This design was run with a modified .lib file in place of the original IHP SG13G2 PDK's. Gate delays, capacitances and power were changed (see the excerpt below), so these are not the results of the original IHP SG13G2. The PDK's .lef, .gds and wire RC files are unchanged.

$ cat src/rtl/ema_channel_scheduler.sv
// ema_channel_scheduler
//   Time-shares one EMA datapath, y = x/4 + p/4 + p/2, across NCH input
//   streams. Channels are granted round-robin, one sample at a time, through
//   IDLE -> CALC -> OUT. Each channel keeps its own filter state p[k].
//
// Ports
//   ACLK, ARESETN            clock, async active-low reset
//   s_axis_tdata [NCH*DW]    channel k sample in bits [k*DW +: DW]
//   s_axis_tvalid/tready     per-channel handshake (at most one ready high)
//   m_axis_tdata/tdest       filtered sample and its channel index
//   m_axis_tvalid/tready     output handshake
//   chan_en                  per-channel grant eligibility
//   state_clr                1-cycle pulse, reload p[k] to INIT_STATE

// One channel's filter state. A clear beats a same-cycle write.
module ema_state_reg #(
  parameter int              DW   = 32,
  parameter logic [DW-1:0]   INIT = '0
) (
  input  logic          clk,
  input  logic          rst_n,
  input  logic          clr,
  input  logic          wr,
  input  logic [DW-1:0] wd,
  output logic [DW-1:0] q
);
  always_ff @(posedge clk or negedge rst_n) begin
    if (!rst_n)   q <= INIT;
    else if (clr) q <= INIT;
    else if (wr)  q <= wd;
  end
endmodule

module ema_channel_scheduler #(
  parameter int            NCH        = 4,
  parameter int            DW         = 32,
  parameter logic [DW-1:0] INIT_STATE = 'h3E8,
  parameter int            TW         = $clog2(NCH)
) (
  input  logic              ACLK,
  input  logic              ARESETN,
  input  logic [NCH*DW-1:0] s_axis_tdata,
  input  logic [NCH-1:0]    s_axis_tvalid,
  output logic [NCH-1:0]    s_axis_tready,
  output logic [DW-1:0]     m_axis_tdata,
  output logic [TW-1:0]     m_axis_tdest,
  output logic              m_axis_tvalid,
  input  logic              m_axis_tready,
  input  logic [NCH-1:0]    chan_en,
  input  logic [NCH-1:0]    state_clr
);

  typedef enum logic [1:0] {IDLE, CALC, OUT} state_t;

  state_t                   state, state_nxt;
  logic [NCH-1:0]           req;
  logic [NCH-1:0][DW-1:0]   p;
  logic [TW-1:0]            gnt, g_r, last_grant, rr_sel;
  logic                     gnt_vld;
  int                       rr_idx;
  logic [DW-1:0]            x_r, y, y_r;
  logic [TW-1:0]            dest_r;
  logic                     vld_r;
  logic                     out_hs;

  assign req    = s_axis_tvalid & chan_en;
  assign out_hs = (state == OUT) && m_axis_tready;

  // Round-robin: first requester strictly after last_grant, wrapping mod NCH.
  always_comb begin
    gnt_vld = 1'b0;
    gnt     = '0;
    rr_idx  = 0;
    rr_sel  = '0;
    for (int i = 1; i <= NCH; i++) begin
      rr_idx = (int'(last_grant) + i) % NCH;
      rr_sel = TW'(rr_idx);
      if (!gnt_vld && req[rr_sel]) begin
        gnt_vld = 1'b1;
        gnt     = rr_sel;
      end
    end
  end

  // Ready is combinational in IDLE; gated by reset so it drops immediately.
  always_comb begin
    s_axis_tready = '0;
    if (ARESETN && state == IDLE && gnt_vld) s_axis_tready[gnt] = 1'b1;
  end

  always_ff @(posedge ACLK or negedge ARESETN) begin
    if (!ARESETN) state <= IDLE;
    else          state <= state_nxt;
  end

  always_comb begin
    state_nxt = state;
    case (state)
      IDLE:    if (gnt_vld) state_nxt = CALC;
      CALC:    state_nxt = OUT;
      OUT:     if (m_axis_tready) state_nxt = IDLE;
      default: state_nxt = IDLE;
    endcase
  end

  // Shifts drop fractional bits, so the sum never exceeds 2^DW-1.
  assign y = (x_r >> 2) + (p[g_r] >> 2) + (p[g_r] >> 1);

  always_ff @(posedge ACLK or negedge ARESETN) begin
    if (!ARESETN) begin
      x_r        <= '0;
      g_r        <= '0;
      y_r        <= '0;
      dest_r     <= '0;
      vld_r      <= 1'b0;
      last_grant <= TW'(NCH - 1);
    end else begin
      case (state)
        IDLE: if (gnt_vld) begin
          x_r <= s_axis_tdata[gnt*DW +: DW];
          g_r <= gnt;
        end
        CALC: begin
          y_r    <= y;
          dest_r <= g_r;
          vld_r  <= 1'b1;
        end
        OUT: if (m_axis_tready) begin
          vld_r      <= 1'b0;
          last_grant <= g_r;
        end
        default: ;
      endcase
    end
  end

  // State commits only on the output handshake, from the issued beat, so
  // a clear during CALC/OUT never alters data already presented.
  for (genvar k = 0; k < NCH; k++) begin : g_st
    ema_state_reg #(.DW(DW), .INIT(INIT_STATE)) u_st (
      .clk   (ACLK),
      .rst_n (ARESETN),
      .clr   (state_clr[k]),
      .wr    (out_hs && (g_r == TW'(k))),
      .wd    (y_r),
      .q     (p[k])
    );
  end

  assign m_axis_tdata  = y_r;
  assign m_axis_tdest  = dest_r;
  assign m_axis_tvalid = vld_r;

endmodule
$ cat config.mk
export PLATFORM = ihp-sg13g2
export DESIGN_NAME = ema_channel_scheduler
export DESIGN_NICKNAME = d
export VERILOG_FILES = /design/src/rtl/ema_channel_scheduler.sv
export SDC_FILE = /design/constraint.sdc
export NUM_CORES = 1
export LEC_CHECK = 0
export BUFFER_PORTS_ARGS = -buffer_cell sg13g2_buf_2
export CAP_MARGIN = 40
export CORE_MARGIN = 20
export CORE_UTILIZATION = 49
export CTS_BUF_LIST = sg13g2_buf_4
export CTS_CLUSTER_DIAMETER = 100
export DETAILED_ROUTE_END_ITERATION = 12
export LIB_FILES = /design/modified/sg13g2_stdcell_typ_1p20V_25C.lib
export PLACE_DENSITY = 0.73
export REMOVE_ABC_BUFFERS = 1
export SETUP_SLACK_MARGIN = 0.15
export SKIP_LAST_GASP = 1
export SLEW_MARGIN = 10
export SYNTH_ARGS = -nofsm -noshare
export SYNTH_HDL_FRONTEND = slang
export SYNTH_SLANG_ARGS = --single-unit
export TNS_END_PERCENT = 50
$ cat constraint.sdc
create_clock -name ACLK -period 4.1 [get_ports ACLK]
set_input_delay 0.82 -clock ACLK [delete_from_list [all_inputs] [get_ports ACLK]]
set_output_delay 0.82 -clock ACLK [all_outputs]
set_load 0.02 [all_outputs]
$ cat ihp-sg13g2_excerpts/config.mk
# Some lines of ihp-sg13g2/config.mk
# A value set with ?= is a default, which the design's own settings replace.
export DONT_USE_CELLS += \
sg13g2_lgcp_1 \
sg13g2_sighold \
sg13g2_slgcp_1 \
sg13g2_dfrbp_2
export CORE_MARGIN ?= 17.5
export PLACE_DENSITY ?= 0.65
export MIN_ROUTING_LAYER    ?= Metal2
export MAX_ROUTING_LAYER    ?= Metal5
$ cat ihp-sg13g2_excerpts/tech.lef
# Some lines of ihp-sg13g2/lef/sg13g2_tech.lef
LAYER Metal1
  TYPE ROUTING ;
  DIRECTION HORIZONTAL ;
  PITCH 0.42 ;
  WIDTH 0.16 ;
END Metal1
LAYER Metal2
  TYPE ROUTING ;
  DIRECTION VERTICAL ;
  PITCH 0.48 ;
  WIDTH 0.20 ;
END Metal2
LAYER Metal3
  TYPE ROUTING ;
  DIRECTION HORIZONTAL ;
  PITCH 0.42 ;
  WIDTH 0.20 ;
END Metal3
LAYER Metal4
  TYPE ROUTING ;
  DIRECTION VERTICAL ;
  PITCH 0.48 ;
  WIDTH 0.20 ;
END Metal4
LAYER Metal5
  TYPE ROUTING ;
  DIRECTION HORIZONTAL ;
  PITCH 0.42 ;
  WIDTH 0.20 ;
END Metal5
# Some lines of ihp-sg13g2/lef/sg13g2_stdcell.lef
SITE CoreSite
  CLASS CORE ;
  SIZE 0.48 BY 3.78 ;
END CoreSite
$ cat ihp-sg13g2_excerpts/setRC.tcl
# Some lines of ihp-sg13g2/setRC.tcl
# Resistance in kohm and capacitance in pF, per um of wire. Final timing uses extracted values instead.
set_layer_rc -layer Metal2 -resistance 2.53519E-03 -capacitance 1.69121E-04
set_layer_rc -layer Metal3 -resistance 1.54329E-03 -capacitance 1.82832E-04
set_layer_rc -layer Metal4 -resistance 6.31424E-04 -capacitance 1.66454E-04
set_layer_rc -layer Metal5 -resistance 6.84051E-04 -capacitance 8.57431E-05
set_wire_rc -signal -resistance 2.07259E-03 -capacitance 1.73072E-04
set_wire_rc -clock -resistance 2.48603E-03 -capacitance 1.44812E-04
$ cat ihp-sg13g2_excerpts/modified/cells.lib
/* Modified .lib (not the original IHP SG13G2 values) */
/* An excerpt, not the whole library; the values are the modified ones that the flow read. It holds,
   for a selection of cell families, the type with the most total area after synthesis of the first
   run. Some cells of the worst setup path after layout of the first run are included. Some of that
   path's arcs have their delay table, with only the index points near the path's slews and loads.
   Of an arc's conditions, only those that set its delay on the path are kept. Further tables are
   examples, with their first few index points only. Everything else is left out. */
/* /design/modified/sg13g2_stdcell_typ_1p20V_25C.lib (modified) */
library (sg13g2_stdcell_typ_1p20V_25C) {
  delay_model : table_lookup;
  capacitive_load_unit (1,pf);
  leakage_power_unit : "1pW";
  time_unit : "1ns";
  voltage_unit : "1V";
  input_threshold_pct_fall : 50;
  input_threshold_pct_rise : 50;
  nom_voltage : 1.2;
  output_threshold_pct_fall : 50;
  output_threshold_pct_rise : 50;
  slew_lower_threshold_pct_fall : 20;
  slew_lower_threshold_pct_rise : 20;
  slew_upper_threshold_pct_fall : 80;
  slew_upper_threshold_pct_rise : 80;
  power_lut_template (POWER_7x7ds1) {
    variable_1 : input_transition_time;
    variable_2 : total_output_net_capacitance;
  }
  lu_table_template (TIMING_DELAY_7x7ds1) {
    variable_1 : input_net_transition;
    variable_2 : total_output_net_capacitance;
  }
  power_lut_template (passive_POWER_7x1ds1) {
    variable_1 : input_transition_time;
  }
  cell (sg13g2_a22oi_1) {
    area : 10.8486;
    cell_leakage_power : 190.245;
    pin (Y) {
      direction : "output";
      function : "!((A1*A2)+(B1*B2))";
      timing () {
        related_pin : "A2";
        timing_sense : negative_unate;
        timing_type : combinational;
        when : "(A1 * B1)";
        cell_fall (TIMING_DELAY_7x7ds1) {
          index_1 ("0.0966, 0.174, 0.3294");
          index_2 ("0.001, 0.0234");
          values ( \
            "0.120999, 0.278253", \
            "0.152628, 0.32855", \
            "0.197824, 0.411725" \
          );
        }
      }
    }
    pin (A1) {
      direction : "input";
      capacitance : 0.0026691;
    }
    pin (A2) {
      direction : "input";
      capacitance : 0.00266229;
    }
    pin (B1) {
      direction : "input";
      capacitance : 0.00261257;
    }
    pin (B2) {
      direction : "input";
      capacitance : 0.00259324;
    }
  }
  cell (sg13g2_and2_1) {
    area : 9.072;
    cell_leakage_power : 298.614;
    pin (X) {
      direction : "output";
      function : "(A*B)";
    }
    pin (A) {
      direction : "input";
      capacitance : 0.00266969;
    }
    pin (B) {
      direction : "input";
      capacitance : 0.00266293;
    }
  }
  cell (sg13g2_and4_2) {
    area : 16.3296;
    pin (X) {
      direction : "output";
      function : "(A*B*C*D)";
      timing () {
        related_pin : "A";
        timing_sense : positive_unate;
        timing_type : combinational;
        cell_rise (TIMING_DELAY_7x7ds1) {
          index_1 ("0.0186, 0.0966, 0.174");
          index_2 ("0.001, 0.0468");
          values ( \
            "0.224787, 0.382008", \
            "0.275277, 0.432843", \
            "0.31998, 0.478754" \
          );
        }
      }
    }
    pin (A) {
      direction : "input";
      capacitance : 0.00249235;
    }
    pin (B) {
      direction : "input";
      capacitance : 0.00261721;
    }
    pin (C) {
      direction : "input";
      capacitance : 0.00261491;
    }
    pin (D) {
      direction : "input";
      capacitance : 0.00262196;
    }
  }
  cell (sg13g2_buf_1) {
    area : 7.2576;
    cell_leakage_power : 120.246;
    pin (X) {
      direction : "output";
      function : "A";
    }
    pin (A) {
      direction : "input";
      capacitance : 0.00235393;
    }
  }
  cell (sg13g2_buf_4) {
    area : 14.5152;
    pin (X) {
      direction : "output";
      function : "A";
      timing () {
        related_pin : "A";
        timing_sense : positive_unate;
        timing_type : combinational;
        cell_rise (TIMING_DELAY_7x7ds1) {
          index_1 ("0.0186, 0.0966, 0.174, 0.3294");
          index_2 ("0.001, 0.0936, 0.156");
          values ( \
            "0.115506, 0.238749, 0.310505", \
            "0.183476, 0.308647, 0.38003", \
            "0.231572, 0.360774, 0.431882", \
            "0.303206, 0.441155, 0.510462" \
          );
        }
      }
    }
    pin (A) {
      direction : "input";
      capacitance : 0.00385024;
    }
  }
  cell (sg13g2_dfrbpq_1) {
    area : 48.9888;
    cell_leakage_power : 541.147;
    pin (Q) {
      direction : "output";
      function : "IQ";
    }
    pin (CLK) {
      direction : "input";
      capacitance : 0.00221574;
      internal_power () {
        rise_power (passive_POWER_7x1ds1) {
          index_1 ("0.0186, 0.0966, 0.174");
          values ( \
            "0.0153551, 0.0148181, 0.0148548" \
          );
        }
      }
    }
    pin (D) {
      direction : "input";
      capacitance : 0.0011357;
    }
    pin (RESET_B) {
      direction : "input";
      capacitance : 0.00406933;
    }
    ff (IQ,IQN) {
      clear : "RESET_B'";
      clocked_on : "CLK";
      next_state : "D";
    }
  }
  cell (sg13g2_dfrbpq_2) {
    area : 50.8032;
    pin (Q) {
      direction : "output";
      function : "IQ";
      timing () {
        related_pin : "CLK";
        timing_sense : non_unate;
        timing_type : rising_edge;
        cell_rise (TIMING_DELAY_7x7ds1) {
          index_1 ("0.0186, 0.0966");
          index_2 ("0.001, 0.0468, 0.078");
          values ( \
            "0.309836, 0.442603, 0.523187", \
            "0.379302, 0.512052, 0.592575" \
          );
        }
      }
    }
    pin (CLK) {
      direction : "input";
      capacitance : 0.00222325;
    }
    pin (D) {
      direction : "input";
      capacitance : 0.00113862;
    }
    pin (RESET_B) {
      direction : "input";
      capacitance : 0.00410458;
    }
    ff (IQ,IQN) {
      clear : "RESET_B'";
      clocked_on : "CLK";
      next_state : "D";
    }
  }
  cell (sg13g2_inv_1) {
    area : 5.4432;
    cell_leakage_power : 77.4939;
    pin (Y) {
      direction : "output";
      function : "!(A)";
      timing () {
        related_pin : "A";
        timing_sense : negative_unate;
        timing_type : combinational;
        cell_rise (TIMING_DELAY_7x7ds1) {
          index_1 ("0.0186, 0.0966");
          index_2 ("0.001, 0.0234, 0.039");
          values ( \
            "0.0388673, 0.160455, 0.242179", \
            "0.0752851, 0.240746, 0.325726" \
          );
        }
      }
    }
    pin (A) {
      direction : "input";
      capacitance : 0.00275275;
    }
  }
  cell (sg13g2_mux4_1) {
    area : 38.1024;
    cell_leakage_power : 557.97;
    pin (X) {
      direction : "output";
      function : "(A0*(!S0*!S1))+(A1*(S0*!S1))+(A2*(!S0*S1))+(A3*(S0*S1))";
      timing () {
        related_pin : "S0";
        timing_sense : positive_unate;
        timing_type : combinational;
        when : "(!A2 * A3 * S1)";
        cell_rise (TIMING_DELAY_7x7ds1) {
          index_1 ("0.0966, 0.174, 0.3294");
          index_2 ("0.001, 0.0234");
          values ( \
            "0.155447, 0.234753", \
            "0.183813, 0.264682", \
            "0.226305, 0.311063" \
          );
        }
      }
      internal_power () {
        related_pin : "S1";
        rise_power (POWER_7x7ds1) {
          index_1 ("0.0186, 0.0966, 0.174");
          index_2 ("0.001, 0.0234, 0.039");
          values ( \
            "0.00818012, 0.00850924, 0.00855951", \
            "0.00850286, 0.0089015, 0.00892768", \
            "0.008802, 0.00910351, 0.00918271" \
          );
        }
      }
    }
    pin (A0) {
      direction : "input";
      capacitance : 0.00300499;
    }
    pin (A1) {
      direction : "input";
      capacitance : 0.00298052;
    }
    pin (A2) {
      direction : "input";
      capacitance : 0.00300353;
    }
    pin (A3) {
      direction : "input";
      capacitance : 0.00307023;
    }
    pin (S0) {
      direction : "input";
      capacitance : 0.00890868;
    }
    pin (S1) {
      direction : "input";
      capacitance : 0.00541949;
    }
  }
  cell (sg13g2_nand2_1) {
    area : 7.2576;
    cell_leakage_power : 106.432;
    pin (Y) {
      direction : "output";
      function : "!(A*B)";
      timing () {
        related_pin : "A";
        timing_sense : negative_unate;
        timing_type : combinational;
        cell_rise (TIMING_DELAY_7x7ds1) {
          index_1 ("0.0186, 0.0966");
          index_2 ("0.001, 0.0234");
          values ( \
            "0.0270344, 0.103364", \
            "0.0520097, 0.15412" \
          );
        }
      }
    }
    pin (A) {
      direction : "input";
      capacitance : 0.00274163;
    }
    pin (B) {
      direction : "input";
      capacitance : 0.00282921;
    }
  }
  cell (sg13g2_nor2_1) {
    area : 7.2576;
    cell_leakage_power : 89.5574;
    pin (Y) {
      direction : "output";
      function : "!(A+B)";
      timing () {
        related_pin : "A";
        timing_sense : negative_unate;
        timing_type : combinational;
        cell_rise (TIMING_DELAY_7x7ds1) {
          index_1 ("0.0186, 0.0966, 0.174");
          index_2 ("0.001, 0.0234, 0.039");
          values ( \
            "0.049079, 0.202313, 0.307354", \
            "0.0767644, 0.238727, 0.344122", \
            "0.0918076, 0.270499, 0.377238" \
          );
        }
      }
    }
    pin (A) {
      direction : "input";
      capacitance : 0.00294946;
    }
    pin (B) {
      direction : "input";
      capacitance : 0.00283149;
    }
  }
  cell (sg13g2_o21ai_1) {
    area : 9.072;
    cell_leakage_power : 163.366;
    pin (Y) {
      direction : "output";
      function : "!((A1+A2)*B1)";
      timing () {
        related_pin : "A1";
        timing_sense : negative_unate;
        timing_type : combinational;
        cell_rise (TIMING_DELAY_7x7ds1) {
          index_1 ("0.0186, 0.0966");
          index_2 ("0.001, 0.0234");
          values ( \
            "0.102936, 0.344386", \
            "0.146836, 0.394289" \
          );
        }
      }
      internal_power () {
        related_pin : "B1";
        rise_power (POWER_7x7ds1) {
          index_1 ("0.0186, 0.0966, 0.174");
          index_2 ("0.001, 0.0234, 0.039");
          values ( \
            "0.00231303, 0.00301445, 0.00300404", \
            "0.00210356, 0.00269209, 0.00274531", \
            "0.00230607, 0.00249452, 0.00268075" \
          );
        }
      }
    }
    pin (A1) {
      direction : "input";
      capacitance : 0.0028321;
    }
    pin (A2) {
      direction : "input";
      capacitance : 0.0028061;
    }
    pin (B1) {
      direction : "input";
      capacitance : 0.00269609;
    }
  }
  cell (sg13g2_or2_1) {
    area : 9.072;
    cell_leakage_power : 194.173;
    pin (X) {
      direction : "output";
      function : "(A+B)";
    }
    pin (A) {
      direction : "input";
      capacitance : 0.00249344;
    }
    pin (B) {
      direction : "input";
      capacitance : 0.00232009;
    }
  }
  cell (sg13g2_or3_1) {
    area : 12.7008;
    pin (X) {
      direction : "output";
      function : "(A+B+C)";
      timing () {
        related_pin : "B";
        timing_sense : positive_unate;
        timing_type : combinational;
        cell_fall (TIMING_DELAY_7x7ds1) {
          index_1 ("0.0186, 0.0966");
          index_2 ("0.001, 0.0234");
          values ( \
            "0.175507, 0.278239", \
            "0.214093, 0.317192" \
          );
        }
      }
    }
    pin (A) {
      direction : "input";
      capacitance : 0.00262017;
    }
    pin (B) {
      direction : "input";
      capacitance : 0.00255291;
    }
    pin (C) {
      direction : "input";
      capacitance : 0.00242711;
    }
  }
  cell (sg13g2_xnor2_1) {
    area : 14.5152;
    cell_leakage_power : 260.988;
    pin (Y) {
      direction : "output";
      function : "!(A^B)";
      timing () {
        related_pin : "A";
        timing_sense : non_unate;
        timing_type : combinational;
        cell_rise (TIMING_DELAY_7x7ds1) {
          index_1 ("0.0186, 0.0966");
          index_2 ("0.001, 0.0234, 0.039");
          values ( \
            "0.0647314, 0.221834, 0.328853", \
            "0.097506, 0.260114, 0.367566" \
          );
        }
      }
    }
    pin (A) {
      direction : "input";
      capacitance : 0.00584666;
    }
    pin (B) {
      direction : "input";
      capacitance : 0.00529184;
    }
  }
}
(results with the modified .lib)
* Word level (Yosys, flattened, before mapping)
Cells that the tools add are included.
** Word-level totals
- Bits in registers :: 201
- Logic and storage cells :: 92
- Output and inout bits :: 39
** Operators by class
- Multiplexer cells :: 34
- Shift operators :: 1
- Reductions and logical operators :: 25
- Add/sub/neg operators :: 6
- Bitwise operators :: 1
- Eq/ne operators :: 7
- Order comparisons :: 7
** Operators by type and width (count)
- $mux 32 :: 9
- $shiftx 128x8->32 :: 1
- $bmux 32 s2 :: 1
- $add 31x31->32 :: 1
- $add 30x30->31 :: 1
- $lt 2x3->1 const B :: 6
- $mux 2 :: 6
- $logic_and 1x1->1 :: 11
- $mux 1 :: 10
- $reduce_bool 2->1 :: 5
- $bmux 1 s2 :: 4
- $reduce_and 2->1 :: 4
- $eq 2x2->1 const B :: 3
- $pmux 2 s3 :: 1
- $add 2x1->2 const B :: 2
- $add 2x2->2 const B :: 2
- $and 4x4->4 :: 1
- $eq 2x1->1 const B :: 2
- $logic_not 2->1 :: 2
- $mux 4 :: 1
- $ne 2x2->1 const B :: 2
- $logic_not 1->1 :: 3
- $demux 1 s2 :: 1
- $ge 2x1->1 const B :: 1
- $pmux 1 s2 :: 1

* Longest topological paths before layout
Gate-level depths: netlist of the first run.
- Word-level depth :: 18
- Mapped depth :: 22
- Gate-level depth less buffers :: 14

* Cells and area by module
Synthesis of the first run repeated with hierarchy kept, for this count alone.
** Unflattened totals
- Cells, all modules :: 1672
- Area total of the unflattened synthesis :: 26872.2 um^2
** By module, submodules not included
- ema_channel_scheduler :: seq. area each 3478.2 um^2, times used 1, cells each 1096, area an instance 15477.7 um^2
- ema_state_reg :: seq. area each 1567.6 um^2, times used 4, cells each 144, area an instance 2848.6 um^2

* Least setup slack after synthesis of the first run
OpenSTA, ideal clock, no wires.
- Path type :: register to register
- From :: reg g_r[1]
- To :: reg y_r[30] (netlist: m_axis_tdata[30])
- Period minus slack after synthesis :: 4.184 ns
- Cell stages (with the launch flop) :: 20
- Slack :: -0.084 ns
- Library setup time :: 0.267 ns
- Arrival :: 3.917 ns
- Data required time :: 3.833 ns
- Path through :: dfrbpq_1 -> buf_8 -> buf_16 -> mux4_1 -> buf_8 -> a22oi_1 -> xnor2_1 -> nand4_1 -> a221oi_1 -> buf_4 -> a221oi_1 -> o21ai_1 -> buf_4 -> a21o_1 -> and4_1 -> buf_8 -> a21oi_2 -> a221oi_1 -> xnor2_1 -> o21ai_1
** Between the ends
- Word-level cells in the longest chain between the ends :: 4
** RTL lines
- start: declaration :: RTL line 58 : logic [TW-1:0] gnt, g_r, last_grant, rr_sel;
- start signal: assignment :: RTL line 121 : g_r <= gnt;
- $bmux 32 s2 (*) :: RTL line 107 : assign y = (x_r >> 2) + (p[g_r] >> 2) + (p[g_r] >> 1);
- $mux 32 (not written as such) (*) :: RTL line 107
- $add 30x30->31 :: RTL line 107
- $add 31x31->32 (*) :: RTL line 107
- end signal: assignment :: RTL line 124 : y_r <= y;
- end: declaration :: RTL line 61 : logic [DW-1:0] x_r, y, y_r;
Mark *: on every way between the ends. The rest lies on a longest branch, timed or not. The select of a mux whose other input is x is not followed.
A chain may end at the register's enable or synchronous reset.

* Final worst setup path of the first run
- From :: reg g_r[1]
- To :: reg y_r[31] (netlist: m_axis_tdata[31])
The elaborated chain is that of the path after synthesis.

* Use of the excerpt's cells after synthesis of the first run
** Instances and area
- dfrbpq_1 :: count 195, area 9552.8 um^2
- mux4_1 :: count 62, area 2362.3 um^2
- o21ai_1 :: count 164, area 1487.8 um^2
- a22oi_1 :: count 124, area 1345.2 um^2
- xnor2_1 :: count 78, area 1132.2 um^2
- nand2_1 :: count 155, area 1124.9 um^2
- buf_1 :: count 135, area 979.8 um^2
- inv_1 :: count 147, area 800.2 um^2
- nor2_1 :: count 87, area 631.4 um^2
- buf_4 :: count 15, area 217.7 um^2
- and2_1 :: count 20, area 181.4 um^2
- or2_1 :: count 14, area 127.0 um^2
- or3_1 :: count 3, area 38.1 um^2
- types not in the excerpt (26) :: count 347, area 4173.1 um^2
- total :: count 1546, area 24154.0 um^2

* Worst setup path after layout of the first run, arc by arc
Extracted parasitics: loads include the wires, and delays are computed at the effective capacitance, not at the whole load.
** Start of the path
- Path type :: register to register
- Clock arrival at the launching flip-flop :: 0.7150 ns
** Arc by arc
- dfrbpq_2 :: arc CLK to Q, edge in and out rise to rise, input wire delay 0.0000 ns, input slew 0.0698 ns, fanout 3, output load 0.0256 pF, cell delay 0.4266 ns
- buf_8 :: arc A to X, edge in and out rise to rise, input wire delay 0.0002 ns, input slew 0.1174 ns, fanout 2, output load 0.0181 pF, cell delay 0.1746 ns
- buf_4 :: arc A to X, edge in and out rise to rise, input wire delay 0.0000 ns, input slew 0.0440 ns, fanout 1, output load 0.0139 pF, cell delay 0.1548 ns
- buf_8 :: arc A to X, edge in and out rise to rise, input wire delay 0.0002 ns, input slew 0.0517 ns, fanout 7, output load 0.0976 pF, cell delay 0.1782 ns
- mux4_1 :: arc S0 to X, edge in and out rise to rise, input wire delay 0.0021 ns, input slew 0.0988 ns, fanout 4, output load 0.0183 pF, cell delay 0.2173 ns
- buf_4 :: arc A to X, edge in and out rise to rise, input wire delay 0.0002 ns, input slew 0.0917 ns, fanout 8, output load 0.0329 pF, cell delay 0.2221 ns
- o21ai_1 :: arc A2 to Y, edge in and out rise to fall, input wire delay 0.0006 ns, input slew 0.0814 ns, fanout 2, output load 0.0094 pF, cell delay 0.1491 ns
- a21o_1 :: arc A2 to X, edge in and out fall to fall, input wire delay 0.0001 ns, input slew 0.1499 ns, fanout 4, output load 0.0178 pF, cell delay 0.3021 ns
- a221oi_1 :: arc B2 to Y, edge in and out fall to rise, input wire delay 0.0002 ns, input slew 0.1118 ns, fanout 1, output load 0.0047 pF, cell delay 0.2675 ns
- a22oi_1 :: arc A2 to Y, edge in and out rise to fall, input wire delay 0.0000 ns, input slew 0.2003 ns, fanout 1, output load 0.0073 pF, cell delay 0.2118 ns
- and4_1 :: arc B to X, edge in and out fall to fall, input wire delay 0.0001 ns, input slew 0.1323 ns, fanout 2, output load 0.0116 pF, cell delay 0.2311 ns
- or3_1 :: arc B to X, edge in and out fall to fall, input wire delay 0.0002 ns, input slew 0.0779 ns, fanout 1, output load 0.0038 pF, cell delay 0.2179 ns
- o21ai_1 :: arc A1 to Y, edge in and out fall to rise, input wire delay 0.0000 ns, input slew 0.0505 ns, fanout 1, output load 0.0046 pF, cell delay 0.1605 ns
- buf_4 :: arc A to X, edge in and out rise to rise, input wire delay 0.0000 ns, input slew 0.1363 ns, fanout 6, output load 0.0288 pF, cell delay 0.2459 ns
- a21o_1 :: arc A1 to X, edge in and out rise to rise, input wire delay 0.0009 ns, input slew 0.0786 ns, fanout 1, output load 0.0050 pF, cell delay 0.1864 ns
- and4_2 :: arc A to X, edge in and out rise to rise, input wire delay 0.0001 ns, input slew 0.0580 ns, fanout 6, output load 0.0419 pF, cell delay 0.3894 ns
- a21oi_2 :: arc A1 to Y, edge in and out rise to fall, input wire delay 0.0020 ns, input slew 0.1950 ns, fanout 2, output load 0.0093 pF, cell delay 0.1670 ns
- buf_2 :: arc A to X, edge in and out fall to fall, input wire delay 0.0001 ns, input slew 0.1131 ns, fanout 2, output load 0.0102 pF, cell delay 0.1877 ns
- nand2_1 :: arc A to Y, edge in and out fall to rise, input wire delay 0.0001 ns, input slew 0.0509 ns, fanout 1, output load 0.0041 pF, cell delay 0.0495 ns
- nand2_1 :: arc B to Y, edge in and out rise to fall, input wire delay 0.0000 ns, input slew 0.0474 ns, fanout 1, output load 0.0050 pF, cell delay 0.0735 ns
- a221oi_1 :: arc A2 to Y, edge in and out fall to rise, input wire delay 0.0000 ns, input slew 0.0772 ns, fanout 1, output load 0.0029 pF, cell delay 0.2438 ns
** At the end point
- Arrival :: 5.1792 ns
- Data required time :: 4.5349 ns
- Slack :: -0.6444 ns

(results with the modified .lib)
==> key figures, run 1 <==
Power and ir drop
  • Peak supply drop: between 8 and 9 mV
  • P_int: 6.23 mW
  • Flop pwr share: 0.536
  • Clock power frac: 0.088
  • Power share of the combinational group: 0.376
  • Sw Ratio: 0.277
  • Leakage power total: 2390 nW
  • PwrDens: 305 nW/um^2
  • Sw Pwr: about 2.4 mW

Clock tree
  • Clock Latency Late Sink: 730 ps
  • Reg clk slew, reported paths: 70 ps
  • H-Tree Depth: 5
  • CTS tree: built
  • Hold_buf cts: 0
  • Clk root buf: buf_4
  • Total CTS buffers: 49
  • Clock sink count: 195
  • Max Root-Sink Buffers: 3

Global routing
  • Vias in the first global route: 12.5k
  • First-pass GRT wire length: about 84,000 um
  • Total track usage: 0.102
  • Initial antenna violation count: 0
  • Grt total ovfl: 0
  • Largest net degree at the start of global routing: 17

Drt
  • ANT nets after route: 0
  • Mean routed wirelength per cell: 26.7 um
  • WL final: between 50,000 and 60,000 um
  • Vias per cell: between 6 and 7
  • Vias: 12.6k
  • First drt pass iteration count: 5
  • DRT iter0 DRCs: approximately 770
  • Drc violations: 0

Floorplan
  • Die ar.: 68,700 sq um
  • FP Rows: 58
  • Die height: 262 um
  • Die Width: around 260 um
  • IO Pins: 182
  • Starting density of the core: 0.497
  • # Taps: 0
  • Core ar.: 48,600 sq um

STA
  • Total negative slack: -6110 ps
  • Max-fanout violation count: 1
  • # setup viols final: 16
  • Post-route setup slack: -644 ps
  • Worst clock skew: 18.7 ps
  • Min Tclk post-route: approximately 4700 ps
  • Slew @ Worst Pin: between 800 and 900 ps
  • RSZ-0062 raised after global routing: true
  • Final Hold Vio Count: 0
  • Slew headroom: 0.648
  • Hold Worst Slack: 374 ps
  • Pins over their slew limit: 0
  • Period utilization: 1.16
  • FMAX: 211 MHz

Finish
  • Final #Nets: 2,181
  • Layout fillers: about 2.7k
  • Register area: 9560 sq um
  • Final Cell Area: 28,300 sq um
  • Multi-input logic area: roughly 12,000 sq um
  • Area growth syn-to-layout: 17.1%
  • Fraction of layout cells with a size suffix above 1: 0.147
  • # diodes: 0

Place
  • DP Worst Slack: -869 ps
  • Port bufs: around 170
  • DP Wirelength: approximately 43,000 um
  • RePlAce Congestion: between 0.5 and 0.6
  • Placed inst area: between 20,000 and 30,000 sq um

Critical path
  • CP endpoint kind: register
  • Worst path required time: around 4500 ps
  • Worst Path Max Fanout: 8
  • Critical Path AT: 5180 ps
  • Crit path launch type: register
  • Worst Path Class, Setup: register to register

Logic synthesis
  • Distinct cells, synth: 39
  • Cell area after synthesis: 24,200 sq um
  • Ys Warns: 1
  • Synthesis-stage register bit count: 195
  • Synth top area share: 0.395
  • Ys flop type: dfrbpq_1
  • Most common library cells after synthesis: 195 x dfrbpq_1, 164 x o21ai_1, 155 x nand2_1
  • Post-synth top area cell: dfrbpq_1
  • Largest cells by area after synthesis: dfrbpq_1 40%, mux4_1 9.8%, o21ai_1 6.2%
  • Syn Inst Count: 1,546
  • Syn Area/Cell: 15.6 sq um
  • Most frequent cell after synthesis: dfrbpq_1
  • Post-synthesis sequential area ratio: 0.395

Min path
  • Hold WC Path Type: input pin to register

Run status
  • Failing checks: max-fanout violations, negative setup slack
  • Status: complete, but fails checks

Run
  • Max cap viols: 0
-- routing by layer --
metal	global-route usage	wire [um]	up-vias	part of all wire
Metal4	0.00271	2510	4	0.046
Metal3	0.159	23500	391	0.43
Metal5	0	19	-	0.00035
Metal2	0.257	28400	5737	0.52
Metal1	-	-	6511	-
-- state kept, by name, summed over array words and instances, names as in the netlist --
name / flops
g_r: 2
g_st.u_st.q: 124
last_grant: 2
m_axis_tdata: 32
m_axis_tdest: 2
m_axis_tvalid: 1
state: 2
x_r: 30
-- critical path, cell delays in order, from the launching register on --
cell and delay (ps):
dfrbpq_2 430, buf_8 170, buf_4 150, buf_8 180, mux4_1 220, buf_4 220, o21ai_1 150, a21o_1 300
a221oi_1 270, a22oi_1 210, and4_1 230, or3_1 220, o21ai_1 160, buf_4 250, a21o_1 190, and4_2 390
a21oi_2 170, buf_2 190, nand2_1 50, nand2_1 70, a221oi_1 240
-- placed cells by master, fill, tap and decap left out, drive strengths merged, types with 29 or more instances in the layout --
cell type,n
nand2b,29
a21oi,55
buf,675
nor2,89
dfrbpq,195
nand2,157
nor2b,29
nor3,32
o21ai,164
a22oi,124
inv,155
mux4,62
xnor2,78
mux2,30
-- worst paths after layout --
check / slack [ps] / endpoint / cells after the start / startpoint
max: -640 / m_axis_tdata[31] / 20 / g_r[1]
min: 370 / state[1] / 2 / m_axis_tready
max reg2reg: -640 / m_axis_tdata[31] / 20 / g_r[1]
min reg2reg: 530 / m_axis_tdata[0] / 2 / m_axis_tdata[0]
max in group asynchronous: 1980 / x_r[8] / 5 / ARESETN
min in group asynchronous: 760 / g_st[0].u_st.q[29] / 2 / ARESETN
-- timing repair --
item / in CTS / in global routing
resized for setup: 25 / 11
setup buffers: 11 / 4
pin swaps: 11 / 11
setup endpoints to repair: 21 / 28
-- through the flow --
stage / power [mW] / util / std cells
finish: 8.62 / 0.582 / 2039
global route: 9.05 / 0.582 / 2039
CTS: 8.61 / 0.580 / 2035
detailed placement: 7.85 / 0.561 / 1972
global placement: 7.76 / 0.561 / 1972
floorplan: 7.02 / - / 1361
-- cell type report --
type	count	share of cell area
multi-input combinational	1014	0.424
inverter	152	0.0298
clock buffer	49	0.0251
timing repair buffer	626	0.183
clock inverter	3	0.000577
sequential	195	0.338
-- kinds of logic (layout without fill, tap and decap cells) --
kind of cell / Yosys count / in the layout / synth area share
xor gates and xnor gates: 95 / 95 / 0.0571
and+or+nand+nor: 439 / 439 / 0.153
AOI/OAI and AO/OA: 388 / 388 / 0.164
DFF: 195 / 195 / 0.395
muxes: 92 / 92 / 0.120
buffers and inverters: 337 / 830 / 0.110
-- power groups by stage --
stage / logic (mW) / registers (mW) / clock network, mW
6_report: 3.24 / 4.62 / 0.759
5_1_grt: 3.55 / 4.66 / 0.840
4_1_cts: 3.22 / 4.62 / 0.761
3_5_place_dp: 3.15 / 4.69 / 0
3_3_place_gp: 3.08 / 4.68 / 0
2_1_floorplan: 2.24 / 4.77 / 0
No activity file was read; power rests on OpenSTA's default activity.
==> inputs of run 2 (changes only) <==
- CORE_UTILIZATION: 49 -> 50
- PLACE_DENSITY: 0.73 -> 0.74
(results with the modified .lib)
==> run 2 against run 1 <==
The flow still finishes with violations (max-fanout violations, negative setup slack). Clock-buffer cell count unchanged. Sequential cell count unchanged. Maximum frequency decreased by 0.33%. Cell count increased by 0.54%. Routed wire length increased by 0.22%. Cell area increased by 0.84%. Utilization increased by 2.2 points. Setup slack got worse by 15 ps. Critical endpoint is now m_axis_tdata[29]. Largest cell class unchanged. Highest routed layer unchanged.
==> key figures, run 2 (synthesis gave the netlist of run 1 again) <==
Run status
  • Status: complete, but fails checks (unchanged)
  • Failing checks: max-fanout violations, negative setup slack (unchanged)

Finish
  • Most frequent cells in the layout: 406 x buf_1, 204 x buf_2, 193 x dfrbpq_1 (was 401 x buf_1, 203 x buf_2, 193 x dfrbpq_1)
  • Most common cell after layout, fill and taps aside: buf_1 (unchanged)
  • Final Core Density: 0.604 (was 0.582)
  • Largest register by flop count: g_st.u_st.q (unchanged)
  • # diodes: 0 (unchanged)
  • Area growth syn-to-layout: 18.1% (was 17.1%)
  • Final #Nets: 2,192 (was 2,181)
  • Finished Layout Cells: 2,050 (was 2,039)
  • Fraction of layout cells with a size suffix above 1: 0.149 (was 0.147)
  • Max reg flops: 124 (unchanged)

Clock tree
  • H-Tree Depth: 5 (unchanged)
  • CTS tree: built (unchanged)
  • Clock sink count: 195 (unchanged)
  • Reg clk slew, reported paths: 80 ps (was 70 ps)
  • Max Root-Sink Buffers: 3 (unchanged)
  • Clock Latency Late Sink: 740 ps (was 730 ps)
  • Clk root buf: buf_4 (unchanged)
  • Total CTS buffers: 49 (unchanged)

Floorplan
  • Core ar.: 47,300 sq um (was 48,600 sq um)
  • Die height: 260 um (was 262 um)
  • FP Rows: 57 (was 58)
  • Die ar.: 67,500 sq um (was 68,700 sq um)
  • Starting density of the core: 0.511 (was 0.497)
  • IO Pins: 182 (unchanged)
  • # Taps: 0 (unchanged)
  • Die Width: 260 um (was 262 um)

Global routing
  • First-pass GRT wire length: 84,600 um (was 83,800 um)
  • Total track usage: 0.104 (was 0.102)
  • Initial antenna violation count: 0 (unchanged)
  • Grt total ovfl: 0 (unchanged)
  • Vias in the first global route: 12.6k (was 12.5k)
  • Largest net degree at the start of global routing: 17 (unchanged)

STA
  • Max-fanout violation count: 1 (unchanged)
  • Pins over their slew limit: 0 (unchanged)
  • Final Hold Vio Count: 0 (unchanged)
  • Worst clock skew: 33.3 ps (was 18.7 ps)
  • Period utilization: 1.16 (about the same)
  • # setup viols final: 16 (unchanged)
  • Slew headroom: 0.730 (was 0.648)
  • RSZ-0062 raised after global routing: true (unchanged)
  • FMAX: 210 MHz (was 211 MHz)
  • Min Tclk post-route: 4760 ps (was 4740 ps)
  • Post-route setup slack: -660 ps (was -644 ps)
  • Total negative slack: -6400 ps (was -6110 ps)
  • Slew @ Worst Pin: 677 ps (was 882 ps)
  • Hold Worst Slack: 346 ps (was 374 ps)

Drt
  • DRT iter0 DRCs: 751 (was 771)
  • Vias per cell: 6.22 (was 6.20)
  • Drc violations: 0 (unchanged)
  • Metal2 Routed Length: 28,000 um (was 28,400 um)
  • ANT nets after route: 0 (unchanged)
  • Mean routed wirelength per cell: 26.6 um (was 26.7 um)
  • WL final: 54,600 um (was 54,400 um)
  • Vias: 12.8k (was 12.6k)
  • Metal3 wire length: 23,700 um (was 23,500 um)
  • Metal4 WL post-DR: 2730 um (was 2510 um)
  • Max Used Layer: Metal5 (unchanged)
  • First drt pass iteration count: 5 (unchanged)

Critical path
  • Worst Path Max Fanout: 6 (was 8)
  • Worst Path Class, Setup: register to register (unchanged)
  • Worst path required time: 4560 ps (was 4530 ps)
  • CP endpoint kind: register (unchanged)
  • Critical Path AT: 5220 ps (was 5180 ps)
  • Crit path launch type: register (unchanged)

Power and ir drop
  • Clock power frac: 0.088 (about the same)
  • Sw Ratio: 0.278 (was 0.277)
  • PwrDens: 305 nW/um^2 (about the same)
  • Power share of the combinational group: 0.380 (was 0.376)
  • Peak supply drop: 8.21 mV (was 8.39 mV)
  • Sw Pwr: 2.41 mW (was 2.39 mW)
  • Flop pwr share: 0.532 (was 0.536)
  • Leakage power total: 2230 nW (was 2390 nW)
  • P_int: 6.27 mW (was 6.23 mW)

Min path
  • Hold WC Path Type: input pin to register (unchanged)

Place
  • RePlAce Congestion: 0.562 (was 0.535)
  • DP Worst Slack: -1040 ps (was -869 ps)
  • Port bufs: 173 (unchanged)
  • DP Wirelength: 42,800 um (was 43,000 um)
  • Placed Cells: 1,965 (was 1,972)

Run
  • Max cap viols: 0 (unchanged)
-- run 2: cell type report --
cell class / instances / area [sq um]
Multi-Input combinational cell: 1014 / 12000
Clock buffer: 49 / 711
Inverter: 152 / 840
Fill cell: 2483 / 18700
Sequential cell: 195 / 9560
Clock inverter: 3 / 16.3
Timing Repair Buffer: 637 / 5410
-- run 2: power groups by stage --
stage	clock [mW]	combinational [mW]	sequential [mW]
after detailed placement	0	3.16	4.69
final	0.764	3.30	4.62
after global placement	0	3.08	4.68
after floorplan	0	2.24	4.77
after global routing	0.841	3.63	4.66
after CTS	0.760	3.24	4.62
-- run 2: per-layer routing --
| metal | up-vias | GRT usage |
|---|---|---|
| Metal2 | 5842 | 0.255 |
| Metal3 | 378 | 0.164 |
| Metal4 | 4 | 0.00433 |
| Metal5 | - | 0 |
| Metal1 | 6527 | - |
-- run 2: critical path, stage by stage, from the launching register on --
cell and delay [ps]:
dfrbpq_2 530, buf_1 220, mux4_1 220, xnor2_1 170, xnor2_1 170, nand3_1 100, nand4_1 250, a221oi_1 270
buf_2 250, a221oi_1 200, buf_2 230, o21ai_1 250, buf_4 300, a21o_1 180, and4_1 280, buf_8 190
buf_1 140, mux2_1 110, nand4_1 150, xnor2_1 160, o21ai_1 130
-- run 2: per-stage QoR --
step                      instance area (sq um)  power, mW
after global routing                      28500       9.13
after global placement                    27200       7.76
after floorplan                           22300       7.02
after CTS                                 28200       8.61
after detailed placement                  27200       7.85
final                                     28500       8.69
-- run 2: timing repair --
action	in CTS	in global routing
endpoints found under the setup margin	23	25
resized for setup	23	25
setup buffers	16	18
pin swaps	19	38
hold buffers	0	0
-- run 2: final timing paths --
path | slack, ps | depth (start not counted) | startpoint | end
hold / removal | 350 | 2 | m_axis_tready | state[1]
hold reg to reg | 520 | 2 | m_axis_tdata[0] | m_axis_tdata[0]
max in group asynchronous | 1950 | 5 | ARESETN | g_st[2].u_st.q[5]
setup reg to reg | -660 | 20 | g_r[0] | m_axis_tdata[29]
setup / recovery | -660 | 20 | g_r[0] | m_axis_tdata[29]
min in group asynchronous | 600 | 1 | ARESETN | x_r[21]
==> inputs of run 3 (changes only) <==
- ABC_AREA: not set -> 1
- PLACE_DENSITY: 0.74 -> 0.75
(results with the modified .lib)
==> run 3 against run 2 <==
First-iteration DRC count fell by 2.3%. Global-route usage rose by 0.57 points. Hold slack improved by 88 ps. Highest routed layer unchanged. Setup slack got worse by 310 ps. Cell area fell by 13%. Synthesized cell count fell by 7.6%. The flow still finishes with violations (max-fanout violations, negative setup slack). Routed wire length fell by 10%. Largest power group unchanged. Register-to-register slack got worse by 310 ps. Via count fell by 12%.
==> key figures, run 3 <==
Run status
  • Status: complete, but fails checks (unchanged)
  • Failing checks: max-fanout violations, negative setup slack (unchanged)

Logic synthesis
  • Post-synth top area cell: dfrbpq_1 (unchanged)
  • Distinct cells, synth: 34 (was 39)
  • Largest cells by area after synthesis: dfrbpq_1 47%, nand2_1 9.2%, o21ai_1 6.9% (was dfrbpq_1 40%, mux4_1 9.8%, o21ai_1 6.2%)
  • Syn Inst Count: 1,429 (was 1,546)
  • Synthesis-stage register bit count: 195 (unchanged)
  • Largest family of logic cells by synthesized area: simple AND/OR/NAND/NOR gates (was compound AO/OA/AOI/OAI gates)
  • Cell area after synthesis: 20,400 sq um (was 24,200 sq um)
  • Simple-Gate Fraction of Synth Area: 0.218 (was 0.153)
  • Post-synthesis xor/xnor area fraction: 0.0577 (was 0.0571)
  • Area fraction in compound gates after synthesis: 0.174 (was 0.164)
  • Post-synthesis sequential area ratio: 0.468 (was 0.395)
  • Most common library cells after synthesis: 258 x nand2_1, 195 x dfrbpq_1, 169 x inv_1 (was 195 x dfrbpq_1, 164 x o21ai_1, 155 x nand2_1)
  • Synth top area share: 0.468 (was 0.395)
  • Most frequent cell after synthesis: nand2_1 (was dfrbpq_1)
  • Ys Warns: 1 (unchanged)
  • Multiplexer share of the synthesized area: 0 (was 0.120)
  • Syn Area/Cell: 14.3 sq um (was 15.6 sq um)
  • Ys flop type: dfrbpq_1 (unchanged)

Critical path
  • CP max stage cell: dfrbpq_2 (unchanged)
  • Crit path launch type: register (unchanged)
  • FF-to-FF path depth: 33 (was 20)
  • Worst Setup SP: g_r[1] (was g_r[0])
  • Most Frequent Cell on Critical Path: buf_1 (was xnor2_1)
  • Worst Path Max Fanout: 6 (unchanged)
  • Worst path required time: 4600 ps (was 4560 ps)
  • Worst Path Class, Setup: register to register (unchanged)
  • Critical Path AT: 5570 ps (was 5220 ps)
  • CP endpoint kind: register (unchanged)
  • Reg2Reg Launch Point: g_r[1] (was g_r[0])
  • Max incr delay on CP: 520 ps (was 530 ps)

Drt
  • Vias: 11.3k (was 12.8k)
  • Vias per cell: 5.89 (was 6.22)
  • WL final: 49,000 um (was 54,600 um)
  • DRT iter0 DRCs: 734 (was 751)
  • Mean routed wirelength per cell: 25.6 um (was 26.6 um)
  • ANT nets after route: 0 (unchanged)
  • First drt pass iteration count: 4 (was 5)
  • Drc violations: 0 (unchanged)

Power and ir drop
  • PwrDens: 395 nW/um^2 (was 305 nW/um^2)
  • Peak supply drop: 11.6 mV (was 8.21 mV)
  • Leakage power total: 1760 nW (was 2230 nW)

STA
  • Final Hold Vio Count: 0 (unchanged)
  • Post-route setup slack: -972 ps (was -660 ps)
  • Pins over their slew limit: 0 (unchanged)
  • Period utilization: 1.24 (was 1.16)
  • Max-fanout violation count: 1 (unchanged)
  • Worst clock skew: 23.3 ps (was 33.3 ps)
  • Slew @ Worst Pin: 585 ps (was 677 ps)
  • RSZ-0062 raised after global routing: true (unchanged)
  • FMAX: 197 MHz (was 210 MHz)
  • Total negative slack: -4320 ps (was -6400 ps)
  • # setup viols final: 13 (was 16)
  • Slew headroom: 0.767 (was 0.730)
  • Min Tclk post-route: 5070 ps (was 4760 ps)

Floorplan
  • Starting density of the core: 0.515 (was 0.511)
  • FP Rows: 52 (was 57)
  • Die ar.: 58,500 sq um (was 67,500 sq um)
  • # Taps: 0 (unchanged)
  • Core ar.: 39,600 sq um (was 47,300 sq um)
  • Die height: 242 um (was 260 um)
  • IO Pins: 182 (unchanged)
  • Die Width: 242 um (was 260 um)

Place
  • DP Worst Slack: -427 ps (was -1040 ps)
  • Port bufs: 173 (unchanged)
  • DP Wirelength: 37,100 um (was 42,800 um)
  • RePlAce Congestion: 0.549 (was 0.562)

Finish
  • Area growth syn-to-layout: 21.3% (was 18.1%)
  • Final Core Density: 0.624 (was 0.604)
  • # diodes: 0 (unchanged)
  • Register area: 9560 sq um (about the same)
  • Multi-input logic area: 9260 sq um (was 12,000 sq um)
  • Fraction of layout cells with a size suffix above 1: 0.177 (was 0.149)
  • Largest register by flop count: g_st.u_st.q (unchanged)
  • Max reg flops: 124 (unchanged)
  • Most common cell after layout, fill and taps aside: buf_1 (unchanged)
  • Final #Nets: 2,054 (was 2,192)
  • Layout fillers: 2,097 (was 2,483)
  • Most frequent cells in the layout: 305 x buf_1, 249 x nand2_1, 194 x buf_2 (was 406 x buf_1, 204 x buf_2, 193 x dfrbpq_1)

Run
  • Max cap viols: 0 (unchanged)

Min path
  • Hold Path Cell Cnt: 4 (was 2)
  • Hold path start: m_axis_tready (unchanged)
  • Hold WC Path Type: input pin to register (unchanged)

Clock tree
  • Clock Latency Late Sink: 740 ps (about the same)
  • H-Tree Depth: 5 (unchanged)
  • Clk root buf: buf_4 (unchanged)
  • CTS tree: built (unchanged)
  • Reg clk slew, reported paths: 80 ps (about the same)
  • Clock sink count: 195 (unchanged)
  • Total CTS buffers: 49 (unchanged)
  • Max Root-Sink Buffers: 3 (unchanged)

Global routing
  • Grt total ovfl: 0 (unchanged)
  • Vias in the first global route: 11.3k (was 12.6k)
  • Total track usage: 0.109 (was 0.104)
  • Largest net degree at the start of global routing: 17 (unchanged)
  • First-pass GRT wire length: 75,100 um (was 84,600 um)
  • Initial antenna violation count: 0 (unchanged)
-- run 3: changes by cell type in the layout (fill, tap and decap cells not counted), moves of 30 or more --
| cell | previous run | this run |
|---|---|---|
| a22oi_1 | 124 | 76 |
| buf_1 | 406 | 305 |
| mux2_1 | 30 | 0 |
| mux4_1 | 62 | 0 |
| nand2_1 | 151 | 249 |
| nand2_2 | 6 | 45 |
-- run 3: routing by layer --
layer,vias up,track usage,routed length (um)
Metal5,-,0,21
Metal4,2,0.00359,2330
Metal3,389,0.173,21100
Metal2,5093,0.272,25500
Metal1,5777,-,-
-- run 3: final timing paths --
kind / endpoint / slack (ps)
hold reg to reg: g_st[0].u_st.q[7] / 530
setup / recovery: m_axis_tdata[2] / -970
max in group asynchronous: m_axis_tdata[0] / 1840
min in group asynchronous: g_st[3].u_st.q[26] / 580
setup reg to reg: m_axis_tdata[2] / -970
hold / removal: state[1] / 430
-- run 3: area by class of cell --
class                           count  share of cell area
Clock buffer                       49              0.0288
Clock inverter                      3            0.000660
Inverter                          174              0.0395
Multi-Input combinational cell    981               0.375
Sequential cell                   195               0.386
Timing Repair Buffer              510               0.170
-- run 3: power by group --
| part | internal [mW] | switching [mW] |
|---|---|---|
| sequential | 4.40 | 0.248 |
| combinational | 1.78 | 2.58 |
| clock | 0.326 | 0.433 |
-- run 3: critical path, delay by kind of cell (launching register included) --
family	cells	cell delay, ps
AOI/OAI and AO/OA	2	290
buffers and inverters	24	3250
DFF	1	520
and+or+nand+nor	7	790
-- run 3: cell families (layout without fill, tap and decap cells) --
group | Yosys count | in the layout
AO/OA/AOI/OAI | 355 | 355
XOR/XNOR | 81 | 81
AND/OR/NAND/NOR | 545 | 545
buffers and inverters | 253 | 736
flip-flops | 195 | 195
-- run 3: stage by stage --
| stage | total power, mW | hold slack, ps | instance area (sq um) | cells |
|---|---|---|---|---|
| after global placement | 8.35 | 493 | 23200 | 1779 |
| after global routing | 10.4 | 372 | 24700 | 1912 |
| after detailed placement | 8.48 | 500 | 23200 | 1779 |
| final | 9.77 | 435 | 24700 | 1912 |
| after CTS | 9.51 | 420 | 24600 | 1906 |
| after floorplan | 7.00 | 472 | 19700 | 1350 |
-- run 3: repair_timing --
action,4_1_cts,5_1_grt
pin swaps,5,11
setup buffers,75,11
resized for setup,21,24
setup endpoints to repair,16,23
hold buffers,0,0
